<file path="src/rtl/demux_pingpong_wr_ctrl.sv">
// Write-side ping-pong controller: fills bank 1 then bank 2 with DEPTH words each,
// steering bytes through demux_1_to_2_8bits. Optional flush/fill_level behind DEMUX_FLUSH_EN.

module demux_1_to_2_8bits (
    input  logic       i_sel,
    input  logic       i_en,
    input  logic [7:0] i_din,
    output logic [7:0] o_dout_1,
    output logic [7:0] o_dout_2
);
    always_comb begin
        o_dout_1 = 8'h00;
        o_dout_2 = 8'h00;
        if (i_en) begin
            if (i_sel) o_dout_2 = i_din;
            else       o_dout_1 = i_din;
        end
    end
endmodule

module demux_pingpong_wr_ctrl #(
    parameter int DEPTH  = 28,
    parameter int ADDR_W = $clog2(DEPTH)
) (
    input  logic              clk,
    input  logic              rst_n,
    input  logic              din_valid,
    input  logic [7:0]        din,
    output logic              din_ready,
    input  logic [1:0]        bank_release,
`ifdef DEMUX_FLUSH_EN
    input  logic              flush,
    output logic [ADDR_W:0]   fill_level,
`endif
    output logic [7:0]        dout_1,
    output logic [7:0]        dout_2,
    output logic              wr_en_1,
    output logic              wr_en_2,
    output logic [ADDR_W-1:0] wr_addr,
    output logic [1:0]        bank_full,
    output logic              bank_done,
    output logic              cur_bank
);
    localparam logic [ADDR_W-1:0] LAST_ADDR = ADDR_W'(DEPTH - 1);

    typedef enum logic {S_FILL, S_WAIT} state_t;

    state_t            r_state;
    logic [ADDR_W-1:0] r_wr_cnt;
    logic              r_cur_bank;
    logic [1:0]        r_bank_full;
    logic              r_bank_done;
    logic              r_wr_en_1;
    logic              r_wr_en_2;
    logic [ADDR_W-1:0] r_wr_addr;
    logic [7:0]        r_dout_1;
    logic [7:0]        r_dout_2;

    logic              w_accept;
    logic              w_last;
    logic              w_close;
    logic              w_other;
    logic              w_stall;
    logic [1:0]        w_full_next;
    logic [7:0]        w_demux_1;
    logic [7:0]        w_demux_2;

    assign din_ready = (r_state == S_FILL);
    assign w_accept  = din_valid & din_ready;
    assign w_last    = w_accept && (r_wr_cnt == LAST_ADDR);

`ifdef DEMUX_FLUSH_EN
    logic [ADDR_W:0] r_fill_level;
    logic [ADDR_W:0] w_words;

    // A flush closes the bank only if it holds at least one word, counting one accepted now.
    assign w_close = w_last | (flush && (r_state == S_FILL) && ((r_wr_cnt != '0) || w_accept));
    assign w_words = {1'b0, r_wr_cnt} + (ADDR_W + 1)'(w_accept);

    always_ff @(posedge clk or negedge rst_n) begin
        if (!rst_n)       r_fill_level <= '0;
        else if (w_close) r_fill_level <= w_words;
    end

    assign fill_level = r_fill_level;
`else
    assign w_close = w_last;
`endif

    // Stall after closing a bank if the other bank is still held and not freed this cycle.
    assign w_other = ~r_cur_bank;
    assign w_stall = r_bank_full[w_other] & ~bank_release[w_other];

    // Release clears first, then a close sets; a same-bank release is thus ignored.
    genvar gi;
    generate
        for (gi = 0; gi < 2; gi++) begin : g_full
            assign w_full_next[gi] = (r_bank_full[gi] & ~bank_release[gi])
                                   | (w_close && (r_cur_bank == 1'(gi)));
        end
    endgenerate

    demux_1_to_2_8bits u_demux (
        .i_sel    (r_cur_bank),
        .i_en     (w_accept),
        .i_din    (din),
        .o_dout_1 (w_demux_1),
        .o_dout_2 (w_demux_2)
    );

    always_ff @(posedge clk or negedge rst_n) begin
        if (!rst_n) begin
            r_state     <= S_FILL;
            r_wr_cnt    <= '0;
            r_cur_bank  <= 1'b0;
            r_bank_full <= 2'b00;
            r_bank_done <= 1'b0;
        end else begin
            r_bank_full <= w_full_next;
            r_bank_done <= w_close;
            case (r_state)
                S_FILL: begin
                    if (w_close) begin
                        r_wr_cnt   <= '0;
                        r_cur_bank <= ~r_cur_bank;
                        r_state    <= w_stall ? S_WAIT : S_FILL;
                    end else if (w_accept) begin
                        r_wr_cnt <= r_wr_cnt + 1'b1;
                    end
                end
                S_WAIT: begin
                    if (bank_release[r_cur_bank]) r_state <= S_FILL;
                end
                default: r_state <= S_FILL;
            endcase
        end
    end

    always_ff @(posedge clk or negedge rst_n) begin
        if (!rst_n) begin
            r_wr_en_1 <= 1'b0;
            r_wr_en_2 <= 1'b0;
            r_wr_addr <= '0;
            r_dout_1  <= 8'h00;
            r_dout_2  <= 8'h00;
        end else begin
            r_wr_en_1 <= w_accept & ~r_cur_bank;
            r_wr_en_2 <= w_accept &  r_cur_bank;
            r_dout_1  <= w_demux_1;
            r_dout_2  <= w_demux_2;
            if (w_accept) r_wr_addr <= r_wr_cnt;
        end
    end

    assign dout_1    = r_dout_1;
    assign dout_2    = r_dout_2;
    assign wr_en_1   = r_wr_en_1;
    assign wr_en_2   = r_wr_en_2;
    assign wr_addr   = r_wr_addr;
    assign bank_full = r_bank_full;
    assign bank_done = r_bank_done;
    assign cur_bank  = r_cur_bank;
endmodule

</file>
<file path="config.mk">
export PLATFORM = ihp-sg13g2
export DESIGN_NAME = demux_pingpong_wr_ctrl
export DESIGN_NICKNAME = d
export VERILOG_FILES = /design/src/rtl/demux_pingpong_wr_ctrl.sv
export SDC_FILE = /design/constraint.sdc
export NUM_CORES = 1
export LEC_CHECK = 0
export ABC_CLOCK_PERIOD_IN_PS = 1250
export BUFFER_PORTS_ARGS = -buffer_cell sg13g2_buf_2
export CORE_ASPECT_RATIO = 0.8
export CORE_MARGIN = 24
export CORE_UTILIZATION = 40
export DETAILED_ROUTE_END_ITERATION = 10
export PLACE_DENSITY = 0.77
export SYNTH_ARGS = -nofsm -noshare
export SYNTH_HDL_FRONTEND = slang
export SYNTH_SLANG_ARGS = --single-unit
</file>
<file path="constraint.sdc">
create_clock -name clk -period 1.25 [get_ports clk]
set_clock_uncertainty 0.05 [all_clocks]
set_input_delay 0.0625 -clock clk [delete_from_list [all_inputs] [get_ports clk]]
set_output_delay 0.0625 -clock clk [all_outputs]
set_load 0.02 [all_outputs]
</file>
==> results of run 1 <==
==> layout by cell type, fill, tap and decap left out, drive strengths merged, types with 3 or more instances in the layout <==
| cell | count |
|---|---|
| nor2 | 4 |
| nand2b | 5 |
| and2 | 16 |
| dfrbpq | 33 |
| mux2 | 4 |
| dlygate4sd3 | 8 |
| xnor2 | 3 |
| o21ai | 6 |
| nand2 | 6 |
| inv | 12 |
| buf | 59 |
==> kinds of logic (layout without fill, tap and decap cells) <==
family                    after synthesis  in the layout  synth area share [%]
and+or+nand+nor                        38             38                  16.0
AOI/OAI and AO/OA                       8              8                  3.43
muxes                                   4              4                  3.27
DFF                                    33             33                  72.8
xor gates and xnor gates                3              3                  1.96
buffers and inverters                   7             79                  2.53
==> final timing paths <==
kind / endpoint / slack, ps / cells after the start
min in group clk: bank_full[1] / 30 / 3
setup reg to reg: dout_2[3] / 310 / 4
setup / recovery: dout_2[3] / 310 / 4
max in group asynchronous: dout_2[4] / 830 / 2
hold / removal: wr_addr[1] / 30 / 1
hold reg to reg: r_wr_cnt[0] / 230 / 1
==> sequential cells by signal, summed over array words and instances, names as in the netlist, 2 cells and up <==
name,count
dout_1,8
dout_2,8
r_wr_cnt,5
wr_addr,5
bank_full,2
==> report_power, final <==
| group | switching, mW | internal, mW | total, mW |
|---|---|---|---|
| Clock | 0.263 | 0.280 | 0.543 |
| Sequential | 0.0952 | 1.71 | 1.80 |
| Combinational | 0.244 | 0.210 | 0.454 |
==> routing by layer <==
metal   track usage, %  part of all wire (%)
Metal2            13.5                    66
Metal5               0                     0
Metal4               0                  0.96
Metal3            5.05                    33
==> metrics by stage <==
step	hold slack (ps)	worst slack (ps)
after global placement	169	356
after global routing	15.0	222
after floorplan	99.0	399
final	25.3	311
after detailed placement	169	330
after CTS	19.3	319
==> worst reg2reg max path, stage by stage (launching register included) <==
cell	delay, ps
dfrbpq_1	260
inv_1	140
nor2_2	80
buf_1	160
and2_1	130
==> layout make-up <==
| type | instances | area (um^2) | area share (%) |
|---|---|---|---|
| clock buffers | 9 | 131 | 4.46 |
| clock inverters | 7 | 38.1 | 1.30 |
| inverters | 5 | 32.7 | 1.11 |
| multi-input cells | 53 | 548 | 18.7 |
| flip-flops and latches | 33 | 1620 | 55.1 |
| repair buffers | 58 | 566 | 19.3 |
==> summary.md, run 1 <==
| Metric | Value |
|---|---|
| Synth Warn # | 1 |
| Mapped Cells | 93 |
| Routed WL | 4.50 mm |
| Synth Register Bits | 33 |
| Crit path DAT | between 900 and 1000 ps |
| Leakage | roughly 150 nW |
| CTS Hold Bufs | 8 |
| Initial antenna violation count | 0 |
| # rows | 16 |
| # IOs | 41 |
| Yosys cell types | 19 |
| Tot GR Track Use | 4.33% |
| DRT antenna net count | 0 |
| Maximum Capacitance Violations | 0 |
| Wirelength per Cell | between 20 and 30 um |
| Top FF cell, synth | dfrbpq_1 |
| Final Non-Filler Cells | 165 |
| Pre-Repair DR Iteration Count | 4 |
| Run status | finished, final reports clean |
| Vias in the first global route | between 900 and 1000 |
| Top cells by count, synth | dfrbpq_1, and2_1, nand2_1, o21ai_1, nand2b_1 |
| Overall power | between 2 and 3 mW |
| CTS tree | built |
| Syn_area_per_cell | between 20 and 25 um^2 |
| Synth top area cells | dfrbpq_1, and2_1, mux2_1 |
| CP top delay family | buffers and inverters |
| FILL cells | between 200 and 300 |
| Most numerous cell in the Yosys netlist | dfrbpq_1 |
| Buf+Inv Stages, Crit Path | 2 |
| Fin Setup TNS | 0 ps |
| Synth Net Count | 106 |
| # diodes | 0 |
| Largest net degree at the start of global routing | 9 |
| Metal4 WL | between 40 and 50 um |
| Synth Cell Area | approximately 2200 um^2 |
| DP Wirelength | about 3.3 mm |
| Post-synth top area share | a little over 70% |
| CTS H-tree depth | 3 |
| First-pass GRT wire length | 6.75 mm |
| TritonCTS Buffers | 9 |
| Avg Vias per Cell | approximately 5.3 |
| Area leader, netlist | dfrbpq_1 |
| Post-CTS resize count | 0 |
| Clock sink count | 33 |
| Worst setup EP type | flop |
| Max-fanout violation count | 0 |
| Clk Latency, worst-skew pair | 210 ps |
| Worst vdd ir | between 7 and 8 mV |
| Tmin final | 939 ps |
| CP max stage delay | 260 ps |
| DRC | 0 |
| Iter 0 DRT Violations | 57 |
| Finish-stage setup viols | 0 |
| Crit-path cells | inv_1, nor2_2, buf_1, and2_1 |
| Clock root buffer | buf_4 |
| # Post-CTS Setup Buffers | 0 |
| N_taps | 0 |
| WL Metal3 | approximately 1.5 mm |
| Sequential area share after synthesis | 72.8% |
| DP Area | between 2000 and 3000 um^2 |
| Wire length on Metal2 | around 3 mm |
| PwrDens | 955 nW/um^2 |
| Slew @ Worst Pin | between 200 and 250 ps |
| Largest fanout on the critical path | 8 |
| Initial core utilization | 44.2% |
| Fin. Hold Viols | 0 |
| Clock tree buffer depth | 2 |
| HP Class | primary input to async pin |
| CP max-delay cell | dfrbpq_1 |
| Die Ht | about 110 um |
| Nets | between 150 and 200 |
| Final instance area | 2930 um^2 |
| Final period util | 75.1% |
| Share of layout cells above drive strength 1 | 32.7% |
| Die ar. | ~15000 um^2 |
| Vias | between 800 and 900 |
| Pins Over Slew Limit | 0 |
| Core area | 5020 um^2 |
| Rel. slew slack | 91.3% |
| Reg-to-Reg Start | cur_bank |
| Clock-pin slew on the worst setup and hold paths | ~40 ps |
| CP Launch Type | flop |
| Post-layout util | 58.4% |
| CP Class | flop to flop |
| Global route overflow | 0 |
| Gpl congestion | 0.503 |
| Die width | roughly 130 um |
| CP Launch Point | cur_bank |
| Required time of the critical path | roughly 1300 ps |
| Number of buffers inserted by port buffering | 40 |
| Area Overhead vs Synth | 32.0% |
| Placed Instances | roughly 140 |
| RSZ-0062 raised after global routing | no |
| Fmax | around 1.1 GHz |
Note: power is estimated with default switching activity, not from simulation.
==> run 2: changes to the inputs <==
ABC_CLOCK_PERIOD_IN_PS = 1000   (was 1250)
clock period = 1 ns   (was 1.25 ns; I/O delays follow)
==> run 2 against run 1 <==
Compared with the run above:
- critical path depth unchanged
- non-clock buffer count increased by 2
- highest routed layer unchanged
- maximum frequency increased by 2.7%
- largest power group unchanged
- flip-flop and latch count unchanged
- hold slack improved by 45 ps
- worst setup slack got worse by 230 ps
- total power increased by 25%
==> summary.md, run 2 (synthesis gave the netlist of run 1 again) <==
| Metric | Value |
|---|---|
| Largest fanout on the critical path | 6 (-2) |
| Pins Over Slew Limit | 0 (unchanged) |
| Hold_ws | 70.0 ps (+44.7 ps) |
| Reg-to-Reg Start | r_state |
| First-pass GRT wire length | 6.39 mm (-5.4%) |
| # IOs | 41 (unchanged) |
| Iter 0 DRT Violations | 57 (unchanged) |
| Worst vdd ir | 9.80 mV (+31%) |
| # diodes | 0 (unchanged) |
| Fin Setup TNS | 0 ps (unchanged) |
| Number of buffers inserted by port buffering | 40 (unchanged) |
| CP Class | flop to flop |
| Finish-stage setup viols | 0 (unchanged) |
| Clock sink count | 33 (unchanged) |
| Final period util | 91.4% (+16 points) |
| Switch share | 21.1% (-0.42 points) |
| Area Overhead vs Synth | 34.8% |
| Clock tree buffer depth | 2 (unchanged) |
| N_taps | 0 (unchanged) |
| Initial antenna violation count | 0 (unchanged) |
| Vias | 871 (-0.46%) |
| Internal Pwr Total | 2.76 mW (+26%) |
| Fin. Hold Viols | 0 (unchanged) |
| Tmin final | 914 ps (-24.8 ps) |
| Die ar. | 15100 um^2 (unchanged) |
| Crit path DAT | 970 ps (about the same) |
| DRC | 0 (unchanged) |
| Gpl congestion | 0.501 (-0.42%) |
| R2R Path End | r_wr_cnt[2] |
| Most frequent cells in the layout | buf_2, dfrbpq_1, and2_1 |
| Commonest non-fill, non-tap cell in the layout | buf_2 |
| Avg Vias per Cell | 5.22 (-1.6%) |
| Slew @ Worst Pin | 215 ps (-3.16 ps) |
| Flop pwr share | 64.2% (-0.2 points) |
| Placed Instances | 139 (-1.4%) |
| Worst-case reg-to-reg path depth | 4 (unchanged) |
| Fmax | 1.09 GHz (+2.7%) |
| Rel. slew slack | 91.4% (+0.13 points) |
| Routed WL | 4.18 mm (-7.1%) |
| Hold Path Sink | dout_2[7] |
| DP Wirelength | 3.15 mm (-4.3%) |
| CTS H-tree depth | 3 (unchanged) |
| RSZ-0062 raised after global routing | no |
| Clock Power Share | 19.1% (-0.3 points) |
| Max-fanout violation count | 0 (unchanged) |
| Global route overflow | 0 (unchanged) |
| Clock-pin slew on the worst setup and hold paths | 40 ps (about the same) |
| Core area | 5020 um^2 (unchanged) |
| Required time of the critical path | 1050 ps (-250 ps) |
| Final Non-Filler Cells | 167 (+1.2%) |
| FF-to-FF setup slack | 90 ps (-230 ps) |
| Leakage | 150 nW (-1.2%) |
| DRT antenna net count | 0 (unchanged) |
| Clock root buffer | buf_4 |
| Die width | 131 um (unchanged) |
| Clk Latency, worst-skew pair | 220 ps (about the same) |
| Tot GR Track Use | 4.08% (-0.26 points) |
| Largest net degree at the start of global routing | 9 (unchanged) |
| PwrDens | 1170 nW/um^2 (+22%) |
| Initial core utilization | 44.2% (unchanged) |
| Die Ht | 115 um (unchanged) |
| Pre-Repair DR Iteration Count | 4 (unchanged) |
| Hold Path Depth | 4 |
| # rows | 16 (unchanged) |
| Maximum Capacitance Violations | 0 (unchanged) |
| Comb power frac | 16.7% (+0.5 points) |
| HP Class | primary input to flop |
| FILL cells | 248 (-2.4%) |
| Wirelength per Cell | 25.0 um (-8.2%) |
| Nets | 175 (+1.2%) |
| Net Switching | 737 uW (+23%) |
| Run status | finished, final reports clean |
| CP Launch Type | flop |
| Worst setup EP type | flop |
| Vias in the first global route | 936 (+2.1%) |
| Worst Min Path Start | din_valid |
| TritonCTS Buffers | 9 (unchanged) |
| CTS tree | built |
| Share of layout cells above drive strength 1 | 34.1% (+1.4 points) |
-- run 2: per-layer routing --
metal | wire length (um) | global-route usage, % | up-vias
Metal2 | 2690 | 11.8 | 386
Metal3 | 1450 | 5.42 | 12
Metal5 | 0 | 0 | -
Metal4 | 34 | 0 | 0
Metal1 | - | - | 473
-- run 2: layout make-up --
class,instances,area (um^2),area share [%]
clock buffer,9,131,4.36
clock inverter,7,38.1,1.27
inverter,5,32.7,1.09
multi-input combinational,53,548,18.3
sequential,33,1620,54.0
timing repair buffer,60,628,21.0
-- run 2: how the worst max path moves through the flow --
stage                 start           to  slack [ps]
floorplan           r_state     cur_bank         150
finish              r_state  r_wr_cnt[2]          90
detailed placement  r_state  r_wr_cnt[2]          60
CTS                 r_state  r_wr_cnt[2]          40
global placement    r_state  r_wr_cnt[2]         120
global route        r_state  r_wr_cnt[2]          10
-- run 2: critical path, stage by stage, from the launching register on --
cell and delay (ps):
dfrbpq_1 200, nand3b_1 150, buf_2 140, nor2_1 90, mux2_1 180
-- run 2: through the flow --
stage	total power [mW]	instance area [um^2]	setup slack, ps	util [%]
CTS	3.52	2970	44.4	59.1
global placement	2.80	2640	122	52.5
floorplan	2.58	2220	149	-
finish	3.50	2990	86.2	59.6
global route	3.66	2990	14.5	59.6
detailed placement	2.83	2640	57.5	52.5
-- run 2: power groups by stage --
| stage | Sequential, mW | Clock (mW) | Combinational (mW) |
|---|---|---|---|
| 5_1_grt | 2.27 | 0.743 | 0.646 |
| 4_1_cts | 2.25 | 0.679 | 0.592 |
| 3_3_place_gp | 2.26 | 0 | 0.548 |
| 6_report | 2.25 | 0.667 | 0.585 |
| 2_1_floorplan | 2.34 | 0 | 0.237 |
| 3_5_place_dp | 2.27 | 0 | 0.562 |
-- run 2: repair_timing --
action	CTS	global route
hold buffers	10	1
setup buffers	0	1
resized for setup	0	1
setup endpoints to repair	0	2
endpoints found under the hold margin	18	2
==> run 3: changes to the inputs <==
GPL_TIMING_DRIVEN = 0   (was unset)
==> run 3 against run 2 <==
Compared with the run above:
- count of clock-buffer cells in the layout unchanged
- global-route usage decreased by 0.11 points
- critical path depth unchanged
- combinational power increased by 5.5%
- flip-flop and latch count unchanged
- worst setup slack got worse by 7.4 ps
- hold slack got worse by 61 ps
- clock power about the same
- utilization unchanged
- critical endpoint is now bank_full[1]
- largest power group unchanged
==> summary.md, run 3 (synthesis gave the netlist of run 1 again) <==
| Metric | Value |
|---|---|
| Largest net degree at the start of global routing | 9 (unchanged) |
| CP Launch Type | flop |
| Worst setup EP type | flop |
| Largest fanout on the critical path | 6 (unchanged) |
| Nets | 176 (+0.57%) |
| Clk Latency, worst-skew pair | 220 ps (about the same) |
| Initial core utilization | 44.2% (unchanged) |
| Worst setup margin | 78.8 ps (-7.41 ps) |
| Initial antenna violation count | 0 (unchanged) |
| Die Ht | 115 um (unchanged) |
| Tot GR Track Use | 3.97% (-0.11 points) |
| Max-fanout violation count | 0 (unchanged) |
| Buf+Inv Stages, Crit Path | 1 (unchanged) |
| Number of buffers inserted by port buffering | 40 (unchanged) |
| Internal Pwr Total | 2.78 mW (+0.70%) |
| CTS tree | built |
| # IOs | 41 (unchanged) |
| Avg Vias per Cell | 5.26 (+0.89%) |
| CP top delay family | simple AND/OR/NAND/NOR gates |
| Rel. slew slack | 91.8% (+0.38 points) |
| Finish-stage setup viols | 0 (unchanged) |
| N_taps | 0 (unchanged) |
| PwrDens | 1180 nW/um^2 (+1.2%) |
| Fin. Hold Viols | 0 (unchanged) |
| Most frequent cells in the layout | buf_2, dfrbpq_1, and2_1 |
| HP Class | primary input to flop |
| Vias | 884 (+1.5%) |
| Clock Power Share | 18.9% (-0.2 points) |
| Crit-path cells | nand3b_1, buf_4, or3_2, o21ai_1 |
| Gpl congestion | 0.500 (-0.18%) |
| Clock root buffer | buf_4 |
| Placed Instances | 141 (+1.4%) |
| Leakage | 149 nW (-0.88%) |
| Final Non-Filler Cells | 168 (+0.60%) |
| Area Overhead vs Synth | 34.8% (unchanged) |
| # rows | 16 (unchanged) |
| Worst vdd ir | 8.16 mV (-17%) |
| Setup Slack @ Placement | -72.5 ps (-130 ps) |
| Pre-Repair DR Iteration Count | 4 (unchanged) |
| First-pass GRT wire length | 6.10 mm (-4.5%) |
| Pins Over Slew Limit | 0 (unchanged) |
| Run status | finished, final reports clean |
| Commonest non-fill, non-tap cell in the layout | buf_2 |
| Vias in the first global route | 887 (-5.2%) |
| TritonCTS Buffers | 9 (unchanged) |
| Net Switching | 759 uW (+3.0%) |
| Routed WL | 4.43 mm (+6.1%) |
| Maximum Capacitance Violations | 0 (unchanged) |
| Share of layout cells above drive strength 1 | 35.1% (+0.99 points) |
| # diodes | 0 (unchanged) |
| Required time of the critical path | 1030 ps (-20 ps) |
| Die ar. | 15100 um^2 (unchanged) |
| Slew @ Worst Pin | 206 ps (-9.61 ps) |
| DP Wirelength | 3.14 mm (-0.35%) |
| Wirelength per Cell | 26.4 um (+5.4%) |
| Die width | 131 um (unchanged) |
| DRT antenna net count | 0 (unchanged) |
| CTS H-tree depth | 3 (unchanged) |
| Crit path DAT | 960 ps (about the same) |
| Iter 0 DRT Violations | 80 (+40%) |
| Comb power frac | 17.4% (+0.7 points) |
| Clock-pin slew on the worst setup and hold paths | 40 ps (about the same) |
| Tmin final | 921 ps (+7.41 ps) |
| Clock sink count | 33 (unchanged) |
| CP max stage delay | 200 ps (about the same) |
| CP max-delay cell | dfrbpq_1 |
| Clock tree buffer depth | 2 (unchanged) |
| Fmax | 1.09 GHz (-0.80%) |
| CP Class | flop to flop |
| Switch share | 21.4% (+0.38 points) |
| DRC | 0 (unchanged) |
| Global route overflow | 0 (unchanged) |
| Flop pwr share | 63.6% (-0.6 points) |
| Core area | 5020 um^2 (unchanged) |
| Final period util | 92.1% (+0.74 points) |
-- run 3: cell count changes in the layout (fill, tap and decap cells not counted) --
cell,change
dlygate4sd3_1,-3
buf_2,-1
buf_4,+3
buf_1,+2
-- run 3: per-layer routing --
| metal | GRT usage (%) | vias to the layer above | wire length (um) |
|---|---|---|---|
| Metal3 | 4.84 | 14 | 1440 |
| Metal2 | 12.1 | 396 | 2940 |
| Metal5 | 0 | - | 0 |
| Metal4 | 0 | 0 | 57 |
| Metal1 | - | 474 | - |
-- run 3: layout make-up --
class	count	area, um^2
multi-input cells	53	548
clock buffers	9	131
plain buffers	2	23.6
inverters	5	32.7
clock inverters	7	38.1
fillers	254	2030
flip-flops and latches	33	1620
repair buffers	59	604
-- run 3: worst paths after layout --
path	start	endpoint	slack (ps)	cells after the start
worst max-delay path	r_state	bank_full[1]	80	4
worst min register to register	wr_addr[2]	wr_addr[2]	240	2
max in group asynchronous	rst_n	dout_1[2]	260	4
min in group asynchronous	rst_n	wr_en_1	110	2
worst min-delay path	bank_release[0]	bank_full[0]	9	3
worst max register to register	r_state	bank_full[1]	80	4
-- run 3: repair_timing --
item,4_1_cts,5_1_grt
endpoints found under the setup margin,15,18
hold endpoints to repair,16,0
pin swaps,0,2
setup buffers,0,3
hold buffers,8,0
resized for setup,3,4
-- run 3: power groups by stage --
stage	Sequential [mW]	Clock [mW]	Combinational, mW
floorplan	2.34	0	0.237
global placement	2.26	0	0.539
detailed placement	2.27	0	0.564
CTS	2.25	0.676	0.593
global route	2.27	0.735	0.679
finish	2.25	0.670	0.617
-- run 3: tightest hold or removal path: stages --
cell and delay (ps):
buf_2 60, nand2b_1 80, o21ai_1 50
-- run 3: metrics by stage --
stage	total power, mW	setup TNS [ps]	hold WS [ps]	util, %	instance area (um^2)
after floorplan	2.58	0	86.5	-	2220
after global placement	2.79	0	156	51.4	2580
after detailed placement	2.83	-992	159	52.6	2640
after CTS	3.52	0	9.28	58.7	2950
after global routing	3.68	-17.5	8.72	59.6	2990
final	3.54	0	8.81	59.6	2990
